Note: the PDK is modified. The flow below ran on IHP SG13G2 with a modified .lib file, in which the cells' delays, pin capacitances and power were randomly rescaled. The results are therefore not those of the original IHP SG13G2. The other PDK files (.lef, .gds, wire RC) are unchanged.

## src/rtl/fetch_stage.sv

```systemverilog
// MIPS instruction fetch: owns the PC, requests the icache, and holds fetched words in a 2-entry skid buffer whose head is the IF/ID latch.
// One cycle from ihit to ifid_valid; fetch pauses while the buffer is full, and stall holds the head.
module fetch_stage #(
  parameter logic [31:0] PC_INIT   = 32'h00000000,
  parameter int          BUF_DEPTH = 2
) (
  input  logic        CLK,
  input  logic        RST,
  output logic        iren,
  output logic [31:0] iaddr,
  input  logic        ihit,
  input  logic [31:0] iload,
  input  logic        stall,
  input  logic        redirect_valid,
  input  logic [31:0] redirect_pc,
  input  logic        halt,
  output logic        ifid_valid,
  output logic [31:0] ifid_instr,
  output logic [31:0] ifid_pc,
  output logic [31:0] ifid_npc,
  output logic [5:0]  opcode,
  output logic [5:0]  funct,
  output logic        halted
);

  typedef struct packed {
    logic [31:0] pc;
    logic [31:0] npc;
    logic [31:0] instr;
  } entry_t;

  typedef enum logic {RUN, HALTED} state_t;

  state_t      state_q, state_d;
  logic [31:0] pc_q;
  logic [1:0]  count_q;
  entry_t      head_q, tail_q, incoming;
  logic        accept, pop, halt_go, redir;

  assign iaddr      = pc_q;
  assign ifid_valid = (count_q != 2'd0);
  assign ifid_instr = head_q.instr;
  assign ifid_pc    = head_q.pc;
  assign ifid_npc   = head_q.npc;
  assign opcode     = ifid_valid ? head_q.instr[31:26] : 6'd0;
  assign funct      = ifid_valid ? head_q.instr[5:0]   : 6'd0;

  assign halt_go  = (state_q == RUN) && halt && ifid_valid && !stall;
  assign redir    = (state_q == RUN) && redirect_valid;
  assign accept   = iren && ihit;
  assign pop      = ifid_valid && !stall;
  assign incoming = '{pc: pc_q, npc: pc_q + 32'd4, instr: iload};

  always_ff @(posedge CLK) begin
    if (RST) state_q <= RUN;
    else     state_q <= state_d;
  end

  always_comb begin
    state_d = state_q;
    if (halt_go) state_d = HALTED;
  end

  always_comb begin
    iren   = (state_q == RUN) && (count_q < 2'(BUF_DEPTH)) && !RST;
    halted = (state_q == HALTED);
  end

  // Halt beats redirect beats normal push/pop; emptying the buffer leaves head data in place.
  always_ff @(posedge CLK) begin
    if (RST) begin
      pc_q    <= PC_INIT;
      count_q <= 2'd0;
      head_q  <= '0;
      tail_q  <= '0;
    end else if (halt_go) begin
      count_q <= 2'd0;
    end else if (redir) begin
      pc_q    <= redirect_pc;
      count_q <= 2'd0;
    end else begin
      if (accept) pc_q <= pc_q + 32'd4;
      if (pop) begin
        if (count_q == 2'd2) head_q <= tail_q;
        else if (accept)     head_q <= incoming;
      end else if (accept) begin
        if (count_q == 2'd0) head_q <= incoming;
        else                 tail_q <= incoming;
      end
      count_q <= count_q + {1'b0, accept} - {1'b0, pop};
    end
  end

endmodule

```

## config.mk

```make
export PLATFORM = ihp-sg13g2
export DESIGN_NAME = fetch_stage
export DESIGN_NICKNAME = d
export VERILOG_FILES = /design/src/rtl/fetch_stage.sv
export SDC_FILE = /design/constraint.sdc
export NUM_CORES = 1
export LEC_CHECK = 0
export ABC_AREA = 1
export BUFFER_PORTS_ARGS = -buffer_cell sg13g2_buf_1
export CAP_MARGIN = 20
export CORE_UTILIZATION = 25
export CTS_CLUSTER_DIAMETER = 40
export DETAILED_ROUTE_END_ITERATION = 8
export GPL_TIMING_DRIVEN = 1
export LIB_FILES = /design/modified/sg13g2_stdcell_typ_1p20V_25C.lib
export SLEW_MARGIN = 15
export SYNTH_ARGS = -nofsm -noshare
export SYNTH_HDL_FRONTEND = slang
export SYNTH_SLANG_ARGS = --single-unit
```

## constraint.sdc

```tcl
create_clock -name CLK -period 3.6 [get_ports CLK]
set_input_delay 0.72 -clock CLK [delete_from_list [all_inputs] [get_ports CLK]]
set_output_delay 0.72 -clock CLK [all_outputs]
set_load 0.02 [all_outputs]
```

## ihp-sg13g2_excerpts/config.mk

```make
# Some lines of ihp-sg13g2/config.mk
# The design's config.mk overrides what is set with ?=.
export DONT_USE_CELLS += \
sg13g2_lgcp_1 \
sg13g2_sighold \
sg13g2_slgcp_1 \
sg13g2_dfrbp_2
export MIN_ROUTING_LAYER    ?= Metal2
export MAX_ROUTING_LAYER    ?= Metal5
```

## ihp-sg13g2_excerpts/tech.lef

```lef
# Some lines of ihp-sg13g2/lef/sg13g2_tech.lef
LAYER Metal1
  TYPE ROUTING ;
  DIRECTION HORIZONTAL ;
  PITCH 0.42 ;
  WIDTH 0.16 ;
END Metal1
LAYER Metal2
  TYPE ROUTING ;
  DIRECTION VERTICAL ;
  PITCH 0.48 ;
  WIDTH 0.20 ;
END Metal2
LAYER Metal3
  TYPE ROUTING ;
  DIRECTION HORIZONTAL ;
  PITCH 0.42 ;
  WIDTH 0.20 ;
END Metal3
LAYER Metal4
  TYPE ROUTING ;
  DIRECTION VERTICAL ;
  PITCH 0.48 ;
  WIDTH 0.20 ;
END Metal4
LAYER Metal5
  TYPE ROUTING ;
  DIRECTION HORIZONTAL ;
  PITCH 0.42 ;
  WIDTH 0.20 ;
END Metal5
# Some lines of ihp-sg13g2/lef/sg13g2_stdcell.lef
SITE CoreSite
  CLASS CORE ;
  SIZE 0.48 BY 3.78 ;
END CoreSite
```

## ihp-sg13g2_excerpts/setRC.tcl

```tcl
# Some lines of ihp-sg13g2/setRC.tcl
# kohm/um and pF/um, for estimates until the routed wires are extracted.
set_layer_rc -layer Metal2 -resistance 2.53519E-03 -capacitance 1.69121E-04
set_layer_rc -layer Metal3 -resistance 1.54329E-03 -capacitance 1.82832E-04
set_layer_rc -layer Metal4 -resistance 6.31424E-04 -capacitance 1.66454E-04
set_layer_rc -layer Metal5 -resistance 6.84051E-04 -capacitance 8.57431E-05
set_wire_rc -signal -resistance 2.07259E-03 -capacitance 1.73072E-04
set_wire_rc -clock -resistance 2.48603E-03 -capacitance 1.44812E-04
```

## ihp-sg13g2_excerpts/modified/cells.lib

```liberty
/* modified .lib: these are not the original PDK's values */
/* An excerpt, not the whole library; the values are the modified ones that the flow read. It holds,
   for a selection of cell families, the type with the most instances after synthesis of run 1. Some
   cells of the worst setup path after layout of run 1 are included. Delay tables are given for some
   arcs of that path, cut to the rows and columns near its slews and loads. The other tables are
   samples, cut to their first index points. Other cells, attributes and tables are omitted. */
/* /design/modified/sg13g2_stdcell_typ_1p20V_25C.lib (modified) */
library (sg13g2_stdcell_typ_1p20V_25C) {
  delay_model : table_lookup;
  capacitive_load_unit (1,pf);
  leakage_power_unit : "1pW";
  time_unit : "1ns";
  voltage_unit : "1V";
  nom_voltage : 1.2;
  power_lut_template (POWER_7x7ds1) {
    variable_1 : input_transition_time;
    variable_2 : total_output_net_capacitance;
  }
  lu_table_template (TIMING_DELAY_7x7ds1) {
    variable_1 : input_net_transition;
    variable_2 : total_output_net_capacitance;
  }
  power_lut_template (passive_POWER_7x1ds1) {
    variable_1 : input_transition_time;
  }
  cell (sg13g2_a21o_1) {
    area : 12.7008;
    cell_leakage_power : 199.453;
    pin (X) {
      direction : "output";
      function : "((A1*A2)+B1)";
      timing () {
        related_pin : "A1";
        timing_sense : positive_unate;
        timing_type : combinational;
        cell_rise (TIMING_DELAY_7x7ds1) {
          index_1 ("0.0186, 0.0966, 0.174");
          index_2 ("0.001, 0.0234");
          values ( \
            "0.113884, 0.213559", \
            "0.164467, 0.264317", \
            "0.200314, 0.301748" \
          );
        }
      }
    }
    pin (A1) {
      direction : "input";
      capacitance : 0.00331545;
      rise_capacitance : 0.00330618;
      fall_capacitance : 0.00332473;
    }
    pin (A2) {
      direction : "input";
      capacitance : 0.00342495;
      rise_capacitance : 0.0034787;
      fall_capacitance : 0.0033712;
    }
    pin (B1) {
      direction : "input";
      capacitance : 0.00321059;
      rise_capacitance : 0.00328907;
      fall_capacitance : 0.00313212;
    }
  }
  cell (sg13g2_and2_1) {
    area : 9.072;
    cell_leakage_power : 156.875;
    pin (X) {
      direction : "output";
      function : "(A*B)";
      timing () {
        related_pin : "A";
        timing_sense : positive_unate;
        timing_type : combinational;
        cell_rise (TIMING_DELAY_7x7ds1) {
          index_1 ("0.0186, 0.0966, 0.174");
          index_2 ("0.001, 0.0234, 0.039");
          values ( \
            "0.0841978, 0.171554, 0.227057", \
            "0.125079, 0.213671, 0.269077", \
            "0.151906, 0.241548, 0.297241" \
          );
        }
      }
    }
    pin (A) {
      direction : "input";
      capacitance : 0.00241543;
      rise_capacitance : 0.00241715;
      fall_capacitance : 0.0024137;
    }
    pin (B) {
      direction : "input";
      capacitance : 0.00240931;
      rise_capacitance : 0.00246002;
      fall_capacitance : 0.0023586;
    }
  }
  cell (sg13g2_buf_1) {
    area : 7.2576;
    cell_leakage_power : 70.6029;
    pin (X) {
      direction : "output";
      function : "A";
      timing () {
        related_pin : "A";
        timing_sense : positive_unate;
        timing_type : combinational;
        cell_rise (TIMING_DELAY_7x7ds1) {
          index_1 ("0.0186, 0.0966, 0.174");
          index_2 ("0.001, 0.0234");
          values ( \
            "0.0412517, 0.0957114", \
            "0.0688687, 0.123859", \
            "0.086144, 0.141747" \
          );
        }
      }
    }
    pin (A) {
      direction : "input";
      capacitance : 0.00226339;
      rise_capacitance : 0.00229273;
      fall_capacitance : 0.00223405;
    }
  }
  cell (sg13g2_dfrbpq_1) {
    area : 48.9888;
    cell_leakage_power : 495.201;
    pin (Q) {
      direction : "output";
      function : "IQ";
      timing () {
        related_pin : "CLK";
        timing_sense : non_unate;
        timing_type : rising_edge;
        cell_rise (TIMING_DELAY_7x7ds1) {
          index_1 ("0.0186, 0.0966, 0.174");
          index_2 ("0.0234, 0.039");
          values ( \
            "0.321256, 0.384064", \
            "0.376568, 0.439544", \
            "0.413612, 0.476573" \
          );
        }
      }
    }
    pin (CLK) {
      direction : "input";
      capacitance : 0.00288047;
      rise_capacitance : 0.00308812;
      fall_capacitance : 0.0026382;
      internal_power () {
        rise_power (passive_POWER_7x1ds1) {
          index_1 ("0.0186, 0.0966, 0.174");
          values ( \
            "0.00839557, 0.00810198, 0.00812204" \
          );
        }
      }
    }
    pin (D) {
      direction : "input";
      capacitance : 0.0014764;
      rise_capacitance : 0.00146591;
      fall_capacitance : 0.00148691;
    }
    pin (RESET_B) {
      direction : "input";
      capacitance : 0.00529013;
      rise_capacitance : 0.00530045;
      fall_capacitance : 0.00528152;
    }
    ff (IQ,IQN) {
      clear : "RESET_B'";
      clocked_on : "CLK";
      next_state : "D";
    }
  }
  cell (sg13g2_inv_1) {
    area : 5.4432;
    cell_leakage_power : 84.4243;
    pin (Y) {
      direction : "output";
      function : "!(A)";
      timing () {
        related_pin : "A";
        timing_sense : negative_unate;
        timing_type : combinational;
        cell_rise (TIMING_DELAY_7x7ds1) {
          index_1 ("0.0966, 0.174, 0.3294");
          index_2 ("0.001, 0.0234");
          values ( \
            "0.0438167, 0.140117", \
            "0.0544052, 0.177133", \
            "0.067595, 0.234396" \
          );
        }
      }
      internal_power () {
        related_pin : "A";
        rise_power (POWER_7x7ds1) {
          index_1 ("0.0186, 0.0966, 0.174");
          index_2 ("0.001, 0.0234");
          values ( \
            "0.00106286, 0.00136677", \
            "0.00106254, 0.0011976", \
            "0.00119098, 0.0011586" \
          );
        }
      }
    }
    pin (A) {
      direction : "input";
      capacitance : 0.0028101;
      rise_capacitance : 0.00286082;
      fall_capacitance : 0.0027594;
    }
  }
  cell (sg13g2_nand2_1) {
    area : 7.2576;
    cell_leakage_power : 71.4961;
    pin (Y) {
      direction : "output";
      function : "!(A*B)";
      internal_power () {
        related_pin : "B";
        rise_power (POWER_7x7ds1) {
          index_1 ("0.0186, 0.0966, 0.174");
          index_2 ("0.001, 0.0234");
          values ( \
            "0.0012468, 0.0013411", \
            "0.00114929, 0.00125409", \
            "0.00122365, 0.00121467" \
          );
        }
      }
    }
    pin (A) {
      direction : "input";
      capacitance : 0.00288593;
      rise_capacitance : 0.00292764;
      fall_capacitance : 0.00284422;
    }
    pin (B) {
      direction : "input";
      capacitance : 0.00297812;
      rise_capacitance : 0.00309603;
      fall_capacitance : 0.0028602;
    }
  }
  cell (sg13g2_nand4_1) {
    area : 10.8864;
    pin (Y) {
      direction : "output";
      function : "!(A*B*C*D)";
      timing () {
        related_pin : "C";
        timing_sense : negative_unate;
        timing_type : combinational;
        cell_fall (TIMING_DELAY_7x7ds1) {
          index_1 ("0.174, 0.3294");
          index_2 ("0.001, 0.0234");
          values ( \
            "0.099438, 0.253668", \
            "0.120882, 0.291593" \
          );
        }
      }
    }
    pin (A) {
      direction : "input";
      capacitance : 0.00287103;
      rise_capacitance : 0.00290247;
      fall_capacitance : 0.00283958;
    }
    pin (B) {
      direction : "input";
      capacitance : 0.00301034;
      rise_capacitance : 0.00310698;
      fall_capacitance : 0.00291369;
    }
    pin (C) {
      direction : "input";
      capacitance : 0.00302907;
      rise_capacitance : 0.00313842;
      fall_capacitance : 0.00291972;
    }
    pin (D) {
      direction : "input";
      capacitance : 0.00299934;
      rise_capacitance : 0.00312127;
      fall_capacitance : 0.00287742;
    }
  }
  cell (sg13g2_nor3_1) {
    area : 9.072;
    cell_leakage_power : 119.806;
    pin (Y) {
      direction : "output";
      function : "!(A+B+C)";
      timing () {
        related_pin : "A";
        timing_sense : negative_unate;
        timing_type : combinational;
        cell_rise (TIMING_DELAY_7x7ds1) {
          index_1 ("0.0186, 0.0966");
          index_2 ("0.001, 0.0234");
          values ( \
            "0.0974936, 0.350015", \
            "0.129972, 0.38479" \
          );
        }
      }
    }
    pin (A) {
      direction : "input";
      capacitance : 0.00394438;
      rise_capacitance : 0.00389087;
      fall_capacitance : 0.00399788;
    }
    pin (B) {
      direction : "input";
      capacitance : 0.00395916;
      rise_capacitance : 0.00394657;
      fall_capacitance : 0.00397176;
    }
    pin (C) {
      direction : "input";
      capacitance : 0.00379738;
      rise_capacitance : 0.0038988;
      fall_capacitance : 0.00369596;
    }
  }
  cell (sg13g2_o21ai_1) {
    area : 9.072;
    cell_leakage_power : 121.574;
    pin (Y) {
      direction : "output";
      function : "!((A1+A2)*B1)";
      timing () {
        related_pin : "A1";
        timing_sense : negative_unate;
        timing_type : combinational;
        cell_rise (TIMING_DELAY_7x7ds1) {
          index_1 ("0.0186, 0.0966, 0.174");
          index_2 ("0.001, 0.0234, 0.039");
          values ( \
            "0.0655047, 0.219154, 0.324364", \
            "0.0934413, 0.250911, 0.356399", \
            "0.111606, 0.27809, 0.383963" \
          );
        }
      }
    }
    pin (A1) {
      direction : "input";
      capacitance : 0.00394471;
      rise_capacitance : 0.00405309;
      fall_capacitance : 0.00383634;
    }
    pin (A2) {
      direction : "input";
      capacitance : 0.0039085;
      rise_capacitance : 0.00412722;
      fall_capacitance : 0.00368978;
    }
    pin (B1) {
      direction : "input";
      capacitance : 0.00375527;
      rise_capacitance : 0.00386056;
      fall_capacitance : 0.00364998;
    }
  }
  cell (sg13g2_tiehi) {
    area : 7.2576;
    cell_leakage_power : 41.2269;
    pin (L_HI) {
      direction : "output";
      function : "1";
    }
  }
  cell (sg13g2_xnor2_1) {
    area : 14.5152;
    cell_leakage_power : 136.337;
    pin (Y) {
      direction : "output";
      function : "!(A^B)";
      timing () {
        related_pin : "B";
        timing_sense : non_unate;
        timing_type : combinational;
        cell_rise (TIMING_DELAY_7x7ds1) {
          index_1 ("0.0186, 0.0966");
          index_2 ("0.001, 0.0234");
          values ( \
            "0.0560966, 0.21445", \
            "0.0897725, 0.257305" \
          );
        }
      }
    }
    pin (A) {
      direction : "input";
      capacitance : 0.00708346;
      rise_capacitance : 0.00712527;
      fall_capacitance : 0.00704164;
    }
    pin (B) {
      direction : "input";
      capacitance : 0.00641127;
      rise_capacitance : 0.00643811;
      fall_capacitance : 0.00638443;
    }
  }
}
```

# results with the modified .lib
Use of the excerpt's cells after synthesis of run 1
- cells by type (cell type ; number ; area (µm²)):
    nand2_1 ; 346 ; 2511.1
    inv_1 ; 344 ; 1872.5
    dfrbpq_1 ; 223 ; 10924.5
    o21ai_1 ; 178 ; 1614.8
    buf_1 ; 128 ; 929.0
    a21o_1 ; 21 ; 266.7
    xnor2_1 ; 19 ; 275.8
    nand4_1 ; 18 ; 196.0
    and2_1 ; 1 ; 9.1
    nor3_1 ; 1 ; 9.1
    tiehi ; 1 ; 7.3
    types not in the excerpt (11) ; 407 ; 3855.6
    all cells ; 1687 ; 22471.3

Slew, load and delay along the final worst setup path of run 1
Extracted parasitics: loads include the wires, and delays are computed at the effective capacitance, not at the whole load.
- path kind: reg2reg
- launch clock arrival: 0.2228 ns
- arc by arc (cell type ; arc ; transitions ; wire delay to the input (ns) ; input slew (ns) ; fanout ; load (pF) ; arc delay (ns)):
    dfrbpq_1 ; CLK to Q ; rise to rise ; 0.0000 ; 0.0184 ; 6 ; 0.0344 ; 0.3648
    nand4_1 ; C to Y ; rise to fall ; 0.0007 ; 0.2098 ; 3 ; 0.0149 ; 0.2022
    inv_1 ; A to Y ; fall to rise ; 0.0001 ; 0.1733 ; 1 ; 0.0043 ; 0.0722
    nand4_1 ; A to Y ; rise to fall ; 0.0000 ; 0.0569 ; 2 ; 0.0170 ; 0.1621
    inv_1 ; A to Y ; fall to rise ; 0.0005 ; 0.1826 ; 1 ; 0.0038 ; 0.0705
    nand4_1 ; A to Y ; rise to fall ; 0.0000 ; 0.0563 ; 2 ; 0.0126 ; 0.1327
    inv_1 ; A to Y ; fall to rise ; 0.0002 ; 0.1572 ; 1 ; 0.0034 ; 0.0644
    nand4_1 ; A to Y ; rise to fall ; 0.0000 ; 0.0508 ; 2 ; 0.0146 ; 0.1443
    inv_1 ; A to Y ; fall to rise ; 0.0002 ; 0.1650 ; 1 ; 0.0050 ; 0.0748
    nand4_1 ; A to Y ; rise to fall ; 0.0000 ; 0.0585 ; 2 ; 0.0130 ; 0.1366
    inv_1 ; A to Y ; fall to rise ; 0.0002 ; 0.1531 ; 1 ; 0.0037 ; 0.0657
    nand4_1 ; A to Y ; rise to fall ; 0.0000 ; 0.0516 ; 2 ; 0.0208 ; 0.1858
    inv_1 ; A to Y ; fall to rise ; 0.0004 ; 0.2230 ; 1 ; 0.0037 ; 0.0753
    nand4_1 ; A to Y ; rise to fall ; 0.0000 ; 0.0621 ; 3 ; 0.0301 ; 0.2488
    inv_2 ; A to Y ; fall to rise ; 0.0009 ; 0.2940 ; 4 ; 0.0141 ; 0.1009
    nand2_1 ; A to Y ; rise to fall ; 0.0001 ; 0.0845 ; 1 ; 0.0070 ; 0.0639
    xnor2_1 ; B to Y ; fall to rise ; 0.0001 ; 0.0692 ; 3 ; 0.0181 ; 0.2034
    nand2_1 ; A to Y ; rise to fall ; 0.0001 ; 0.2121 ; 1 ; 0.0053 ; 0.0791
    nand2b_1 ; B to Y ; fall to rise ; 0.0000 ; 0.0583 ; 1 ; 0.0037 ; 0.0390
    nand2_1 ; A to Y ; rise to fall ; 0.0000 ; 0.0297 ; 1 ; 0.0035 ; 0.0358
    nand2_1 ; A to Y ; fall to rise ; 0.0000 ; 0.0289 ; 1 ; 0.0034 ; 0.0264
    inv_1 ; A to Y ; rise to fall ; 0.0000 ; 0.0342 ; 1 ; 0.0017 ; 0.0281
- arrival time: 2.8031 ns
- required time: 3.6600 ns
- setup slack: 0.8569 ns

# results with the modified .lib
==> results of run 1 <==
==> worst reg2reg max path, stage by stage (launching register included) <==
cell and delay, ns:
sg13g2_dfrbpq_1 0.36, sg13g2_nand4_1 0.20, sg13g2_inv_1 0.07, sg13g2_nand4_1 0.16
sg13g2_inv_1 0.07, sg13g2_nand4_1 0.13, sg13g2_inv_1 0.06, sg13g2_nand4_1 0.14
sg13g2_inv_1 0.07, sg13g2_nand4_1 0.14, sg13g2_inv_1 0.07, sg13g2_nand4_1 0.19
sg13g2_inv_1 0.08, sg13g2_nand4_1 0.25, sg13g2_inv_2 0.10, sg13g2_nand2_1 0.06
sg13g2_xnor2_1 0.20, sg13g2_nand2_1 0.08, sg13g2_nand2b_1 0.04, sg13g2_nand2_1 0.04
sg13g2_nand2_1 0.03, sg13g2_inv_1 0.03
==> cell families after synthesis <==
logic type      synth area share (%)
simple gates                    27.6
compound gates                  8.37
buf+inv                         14.1
other cells                   0.0323
flops                           48.6
xor+xnor                        1.23
==> state kept, by name, summed over array words and instances (netlist names) <==
name        cells
ifid_instr     32
iaddr          32
ifid_pc        32
halted          1
count_q         2
tail_q         94
ifid_npc       30
==> routing by layer <==
layer	track usage [%]	vias to the layer above	wire, um
Metal3	10.5	181	24900
Metal4	0	2	1120
Metal1	-	6099	-
Metal2	15.1	4673	28300
Metal5	0	-	7
==> cell type report <==
class | instances | area, um2
clock inverters | 20 | 142
tie cells | 223 | 1620
clock buffers | 81 | 3410
flip-flops and latches | 223 | 10900
repair buffers | 356 | 2590
multi-input cells | 964 | 8360
fillers | 5912 | 59300
inverters | 355 | 1960
==> power breakdown <==
| part | internal (mW) | switching [mW] |
|---|---|---|
| logic | 0.111 | 0.303 |
| clock network | 2.65 | 1.10 |
| registers | 2.64 | 0.0499 |
| total | 5.39 | 1.45 |
==> placed cells by master (no fill, tap or decap) <==
cell type	n
sg13g2_a21o_1	21
sg13g2_and2_1	1
sg13g2_buf_1	354
sg13g2_buf_16	69
sg13g2_buf_2	2
sg13g2_buf_8	12
sg13g2_dfrbpq_1	223
sg13g2_inv_1	352
sg13g2_inv_2	19
sg13g2_inv_4	4
sg13g2_nand2_1	346
sg13g2_nand2_2	10
sg13g2_nand2b_1	157
sg13g2_nand2b_2	2
sg13g2_nand3_1	209
sg13g2_nand3b_1	1
sg13g2_nand4_1	18
sg13g2_nor2_1	1
sg13g2_nor3_1	1
sg13g2_o21ai_1	178
sg13g2_tiehi	223
sg13g2_xnor2_1	19
==> final timing paths <==
path                             startpoint           to  slack, ns  cells past startpoint
worst max-delay path               iaddr[4]    iaddr[25]       0.86                     21
worst min-delay path            ifid_pc[18]  ifid_pc[18]       0.42                      3
worst max register to register     iaddr[4]    iaddr[25]       0.86                     21
worst min register to register  ifid_pc[18]  ifid_pc[18]       0.42                      3
==> stage by stage <==
stage                     instance area, um2  setup slack, ns  hold WS (ns)  util, %
after floorplan                        24100             1.32         0.397        -
after global placement                 25400            0.911         0.410     28.8
after detailed placement               25400            0.897         0.412     28.8
after CTS                              29000            0.842         0.421     32.8
after global routing                   29000            0.550         0.435     32.8
final                                  29000            0.857         0.418     32.8
==> out/results.tsv, run 1 <==
stage	metric	value	unit
status	status	finished, final reports clean	
drt	DRC violations left	0	
pwr	sum of internal, switching and leakage power	6.85	mW
drt	total length of routed wires	54400	um
timing	Total Neg Setup Slack	0	ns
synthesis	sequential share of the synthesized area	48.6	%
timing	RSZ-0062 raised after global routing	false	
cells_and_area	number of diodes	0	
synthesis	top cells by instance count after synthesis	sg13g2_nand2_1 (346), sg13g2_inv_1 (344), sg13g2_dfrbpq_1 (223), sg13g2_nand3_1 (209), sg13g2_o21ai_1 (178)	
synthesis	Mapped Cells	1687	
synthesis	summed instance area of the synthesized netlist	22500	um2
synthesis	most instantiated library cell after synthesis	sg13g2_nand2_1	
timing	number of setup violations in the final report	0	
worst_setup_path	slowest cell on the critical path	sg13g2_dfrbpq_1	
synthesis	Synth Warn #	1	
timing	Worst Clk Skew	0.00562	ns
pwr	worst IR drop on VDD	4.25	mV
drt	total vias in the final route	11000	
clock_network	clock sink total	223	
worst_setup_path	buffer and inverter count on the worst path	8	
floorplanning	Die Y-Extent	335	um
cells_and_area	number of nets in the finished design	2251	
clock_network	clock tree from TritonCTS	done	
floorplanning	placeable core area	88300	um2
timing	Final Critical Period	2.74	ns
grt	GRT Resource Usage Total	6.32	%
cells_and_area	layout cell share with drive strength beyond 1	5.31	%
run	max-capacitance violation count	0	
timing	number of max-fanout violations in the final report	0	
grt	wire length of the first global-routing pass	80700	um
worst_setup_path	CP top delay family	simple AND/OR/NAND/NOR gates	
synthesis	FF+latch count, synth	223	
synthesis	area fraction of the dominant cell type after synthesis	48.6	%
worst_setup_path	worst-path fanout max	6	
drt	drt wl/cell	24.5	um
synthesis	main area contributors after synthesis	sg13g2_dfrbpq_1 (49%), sg13g2_nand2_1 (11%), sg13g2_nand3_1 (8.4%)	
synthesis	cell accounting for the most synthesized area	sg13g2_dfrbpq_1	
timing	maximum achievable frequency	0.365	GHz
floorplanning	Top Ports	213	
timing	max-slew headroom at the worst pin	87.3	%
worst_setup_path	cells along the critical path	nand4_1 -> inv_1 -> nand4_1 -> inv_1 -> nand4_1 -> inv_1 -> nand4_1 -> inv_1 -> nand4_1 -> inv_1 -> nand4_1 -> inv_1 -> nand4_1 -> inv_2 -> nand2_1 -> xnor2_1 -> nand2_1 -> nand2b_1 -> nand2_1 -> nand2_1 -> inv_1	
grt	total congestion overflow after global routing	0	
floorplanning	DIE AREA	112000	um2
synthesis	number of unique standard cell types used by synthesis	22	
timing	fin crit share	76.2	%
place	cell count after placement	2121	
grt	pin count of the biggest net entering global routing	9	
cells_and_area	growth of design area from synthesis to finish	29.1	%
drt	detailed router's first-iteration violation count	479	
worst_setup_path	type of the worst setup path	flop to flop	
clock_network	cell at the root of the clock tree	sg13g2_buf_16	
place	global placer's final weighted congestion	0.502	
worst_setup_path	kind of capture point of the worst setup path	flop	
drt	via count normalized by instance count	4.93	
timing	final count of pins violating max slew	0	
worst_setup_path	nature of the critical path startpoint	flop	
clock_network	post-CTS sizing	0	
clock_network	latest clock arrival within the worst-skew pair	0.23	ns
grt	number of global-route vias before repair	11200	
cells_and_area	Final Non-Filler Cells	2222	
floorplanning	standard-cell rows	78	
timing	Least-Margin Pin Slew	0.319	ns
worst_setup_path	required time of the critical path	3.66	ns
grt	number of antenna violations at the first check in global routing	0	
clock_network	Max Buffers Root-to-Sink	3	
floorplanning	effective utilization at floorplan	25.4	%
synthesis	average instance area after synthesis	13.3	um2
worst_hold_path	class of the most critical hold timing path	flop to flop	
pwr	power density over the cells	236	nW/um2
clock_network	clock-pin slew on the worst setup and hold paths	0.02	ns
clock_network	number of post-CTS setup repair buffers	0	
floorplanning	overall die width	335	um
drt	drt first pass iters	4	
clock_network	total of hold buffers inserted after clock tree synthesis	0	
clock_network	Clock H-tree levels	3	
timing	count of endpoints failing hold in the final timing report	0	
pwr	cell leakage power	2780	nW
drt	post-detailed-route count of antenna-violating nets	0	
clock_network	total clock buffers created by CTS	58	
worst_setup_path	critical path's largest stage delay	0.36	ns
worst_setup_path	signal arrival time at the worst endpoint	2.80	ns
synthesis	Primary FF master, synth	sg13g2_dfrbpq_1	
place	HPWL after detailed placement	43800	um
place	number of input and output port buffers inserted	212	
floorplanning	well tap count	0	
(Power assumes the default switching activity.)
==> run 2: changes to the inputs <==
==> constraint.sdc (replaced) <==
create_clock -name CLK -period 2.7 [get_ports CLK]
set_input_delay 0.54 -clock CLK [delete_from_list [all_inputs] [get_ports CLK]]
set_output_delay 0.54 -clock CLK [all_outputs]
set_load 0.02 [all_outputs]
# results with the modified .lib
==> run 2 against run 1 <==
Net effect:
- via count is 1.2% lower
- critical path depth rose by 2
- clock power increased by 34%
- final area grew 0.54%
- count of clock-buffer cells in the layout is 2 lower
- flip-flop and latch count unchanged
- sequential share of layout area decreased by 0.20 points
- clock skew is essentially flat
- core utilization rose by 0.18 points
- cell count grew 0.90%
- sequential power is 34% higher
- critical endpoint is now iaddr[31]
- largest cell class unchanged
==> out/results.tsv, run 2 (synthesis gave the netlist of run 1 again) <==
stage	metric	value	unit
pwr	power density over the cells	314	nW/um2
drt	total vias in the final route	10800	
worst_hold_path	hold path startpoint	ifid_npc[5]	
clock_network	clock-pin slew on the worst setup and hold paths	0.02	ns
pwr	worst IR drop on VDD	6.55	mV
floorplanning	standard-cell rows	78	
worst_setup_path	worst-path fanout max	5	
pwr	net switching component of the power	1.98	mW
timing	count of endpoints failing hold in the final timing report	0	
clock_network	total clock buffers created by CTS	62	
worst_hold_path	end point of the most critical hold path	ifid_npc[5]	
timing	final count of pins violating max slew	0	
place	HPWL after detailed placement	43900	um
worst_setup_path	Reg2Reg Setup Slack	0.24	ns
grt	total congestion overflow after global routing	0	
place	cell count after placement	2130	
cells_and_area	commonest non-fill, non-tap cells in the layout	sg13g2_buf_1 (358), sg13g2_inv_1 (351), sg13g2_nand2_1 (346)	
clock_network	post-CTS sizing	0	
timing	maximum achievable frequency	0.406	GHz
worst_hold_path	class of the most critical hold timing path	flop to flop	
cells_and_area	number of nets in the finished design	2266	
worst_setup_path	signal arrival time at the worst endpoint	2.53	ns
clock_network	clock sink total	223	
drt	drt wl/cell	24.1	um
pwr	switching part of the total power	21.6	%
cells_and_area	fill count	5962	
timing	least setup slack across all paths after layout	0.236	ns
place	number of input and output port buffers inserted	212	
pwr	sequential share of power	39.1	%
worst_setup_path	nature of the critical path startpoint	flop	
cells_and_area	flip-flop count of the largest register, all copies and words added	94	
timing	number of setup violations in the final report	0	
cells_and_area	Final Non-Filler Cells	2242	
cells_and_area	register bank with the most flops	tail_q	
grt	GRT Resource Usage Total	6.33	%
grt	number of global-route vias before repair	11300	
drt	drt first pass iters	4	
clock_network	Clock H-tree levels	3	
worst_setup_path	slowest cell on the critical path	sg13g2_dfrbpq_1	
pwr	portion of total power attributed to combinational logic	6.2	%
floorplanning	placeable core area	88300	um2
timing	number of max-fanout violations in the final report	0	
timing	Final Critical Period	2.46	ns
cells_and_area	most frequent standard cell in the layout excluding fill and tap cells	sg13g2_buf_1	
grt	wire length of the first global-routing pass	81000	um
floorplanning	overall die width	335	um
timing	Total Neg Setup Slack	0	ns
floorplanning	Die Y-Extent	335	um
worst_setup_path	required time of the critical path	2.76	ns
floorplanning	well tap count	0	
worst_setup_path	worst reg-to-reg path cell count	23	
drt	via count normalized by instance count	4.83	
timing	RSZ-0062 raised after global routing	false	
timing	fin crit share	91.2	%
timing	max-slew headroom at the worst pin	85.6	%
pwr	internal power of the cells	7.17	mW
cells_and_area	Post-Layout Inst Area	29200	um2
timing	Worst Clk Skew	0.00527	ns
grt	pin count of the biggest net entering global routing	9	
worst_setup_path	launching point of the worst reg2reg path	iaddr[2]	
place	Post-DP Area	25500	um2
pwr	clock network power share	54.8	%
worst_setup_path	Critical Path Source	iaddr[2]	
clock_network	clock tree from TritonCTS	done	
pwr	sum of internal, switching and leakage power	9.15	mW
worst_setup_path	critical path's largest stage delay	0.34	ns
clock_network	latest clock arrival within the worst-skew pair	0.23	ns
floorplanning	effective utilization at floorplan	25.4	%
grt	number of antenna violations at the first check in global routing	0	
timing	Least-Margin Pin Slew	0.362	ns
drt	DRC violations left	0	
clock_network	Max Buffers Root-to-Sink	3	
cells_and_area	layout cell share with drive strength beyond 1	6.02	%
cells_and_area	number of diodes	0	
drt	detailed router's first-iteration violation count	431	
floorplanning	DIE AREA	112000	um2
floorplanning	Top Ports	213	
pwr	cell leakage power	2770	nW
drt	post-detailed-route count of antenna-violating nets	0	
cells_and_area	growth of design area from synthesis to finish	29.8	%
place	global placer's final weighted congestion	0.504	
worst_hold_path	Worst Hold Depth	3	
worst_setup_path	capture instance of the worst register-to-register path	iaddr[31]	
clock_network	cell at the root of the clock tree	sg13g2_buf_16	
worst_setup_path	cells along the critical path	nand2_2 -> inv_4 -> nand4_1 -> inv_2 -> nand4_1 -> inv_2 -> nand4_1 -> inv_2 -> nand4_1 -> inv_2 -> nand4_1 -> inv_2 -> nand4_1 -> buf_2 -> inv_2 -> nand4_1 -> inv_2 -> nand4_1 -> nand3_1 -> nand2_2 -> nand2_2 -> nand2_2 -> inv_2	
place	worst setup slack after placement	0.191	ns
worst_setup_path	type of the worst setup path	flop to flop	
worst_setup_path	kind of capture point of the worst setup path	flop	
run	max-capacitance violation count	0	
drt	total length of routed wires	54100	um
status	status	finished, final reports clean	
run 2: cell count changes in the layout (fill, tap and decap cells not counted), sizes merged:
cell	before	now
buf	437	446
inv	375	386
run 2: timing repair:
action,CTS,global route
setup buffers,0,2
endpoints found under the setup margin,0,8
hold buffers,0,0
run 2: how the worst max path moves through the flow:
stage                         end  depth (start not counted)
finish                  iaddr[31]                         23
global route            iaddr[25]                         22
CTS                     iaddr[31]                         22
detailed placement  ifid_instr[2]                         14
global placement    ifid_instr[2]                         14
floorplan            ifid_npc[31]                         22
run 2: per-layer routing:
layer	up-vias	global-route usage (%)	routed length, um
Metal1	6129	-	-
Metal2	4550	15.1	28400
Metal3	148	10.6	24800
Metal4	0	0	936
Metal5	-	0	0
run 2: cell type report:
| cell class | count | area (um2) | share of cell area (%) |
|---|---|---|---|
| clock inverters | 31 | 241 | 0.828 |
| multi-input cells | 964 | 8360 | 28.7 |
| tie cells | 223 | 1620 | 5.55 |
| flip-flops and latches | 223 | 10900 | 37.5 |
| inverters | 355 | 1960 | 6.71 |
| clock buffers | 79 | 3370 | 11.5 |
| repair buffers | 367 | 2690 | 9.23 |
run 2: per-stage QoR:
stage	utilization, %	hold slack, ns
after floorplan	-	0.397
after global placement	28.9	0.410
after detailed placement	28.9	0.414
after CTS	33.0	0.423
after global routing	33.0	0.432
final	33.0	0.418
run 2: worst max-delay path: cells and delay by family (launching register included):
family        cells  cell delay [ns]
buf+inv          10             0.62
flops             1             0.34
simple gates     13             1.36
run 2: power groups by stage:
| stage | clock network [mW] | registers, mW | logic, mW |
|---|---|---|---|
| after CTS | 5.06 | 3.58 | 0.573 |
| after floorplan | 0 | 3.61 | 0.354 |
| after global placement | 0 | 3.59 | 0.568 |
| after global routing | 5.22 | 3.59 | 0.648 |
| after detailed placement | 0 | 3.60 | 0.568 |
| final | 5.01 | 3.58 | 0.565 |
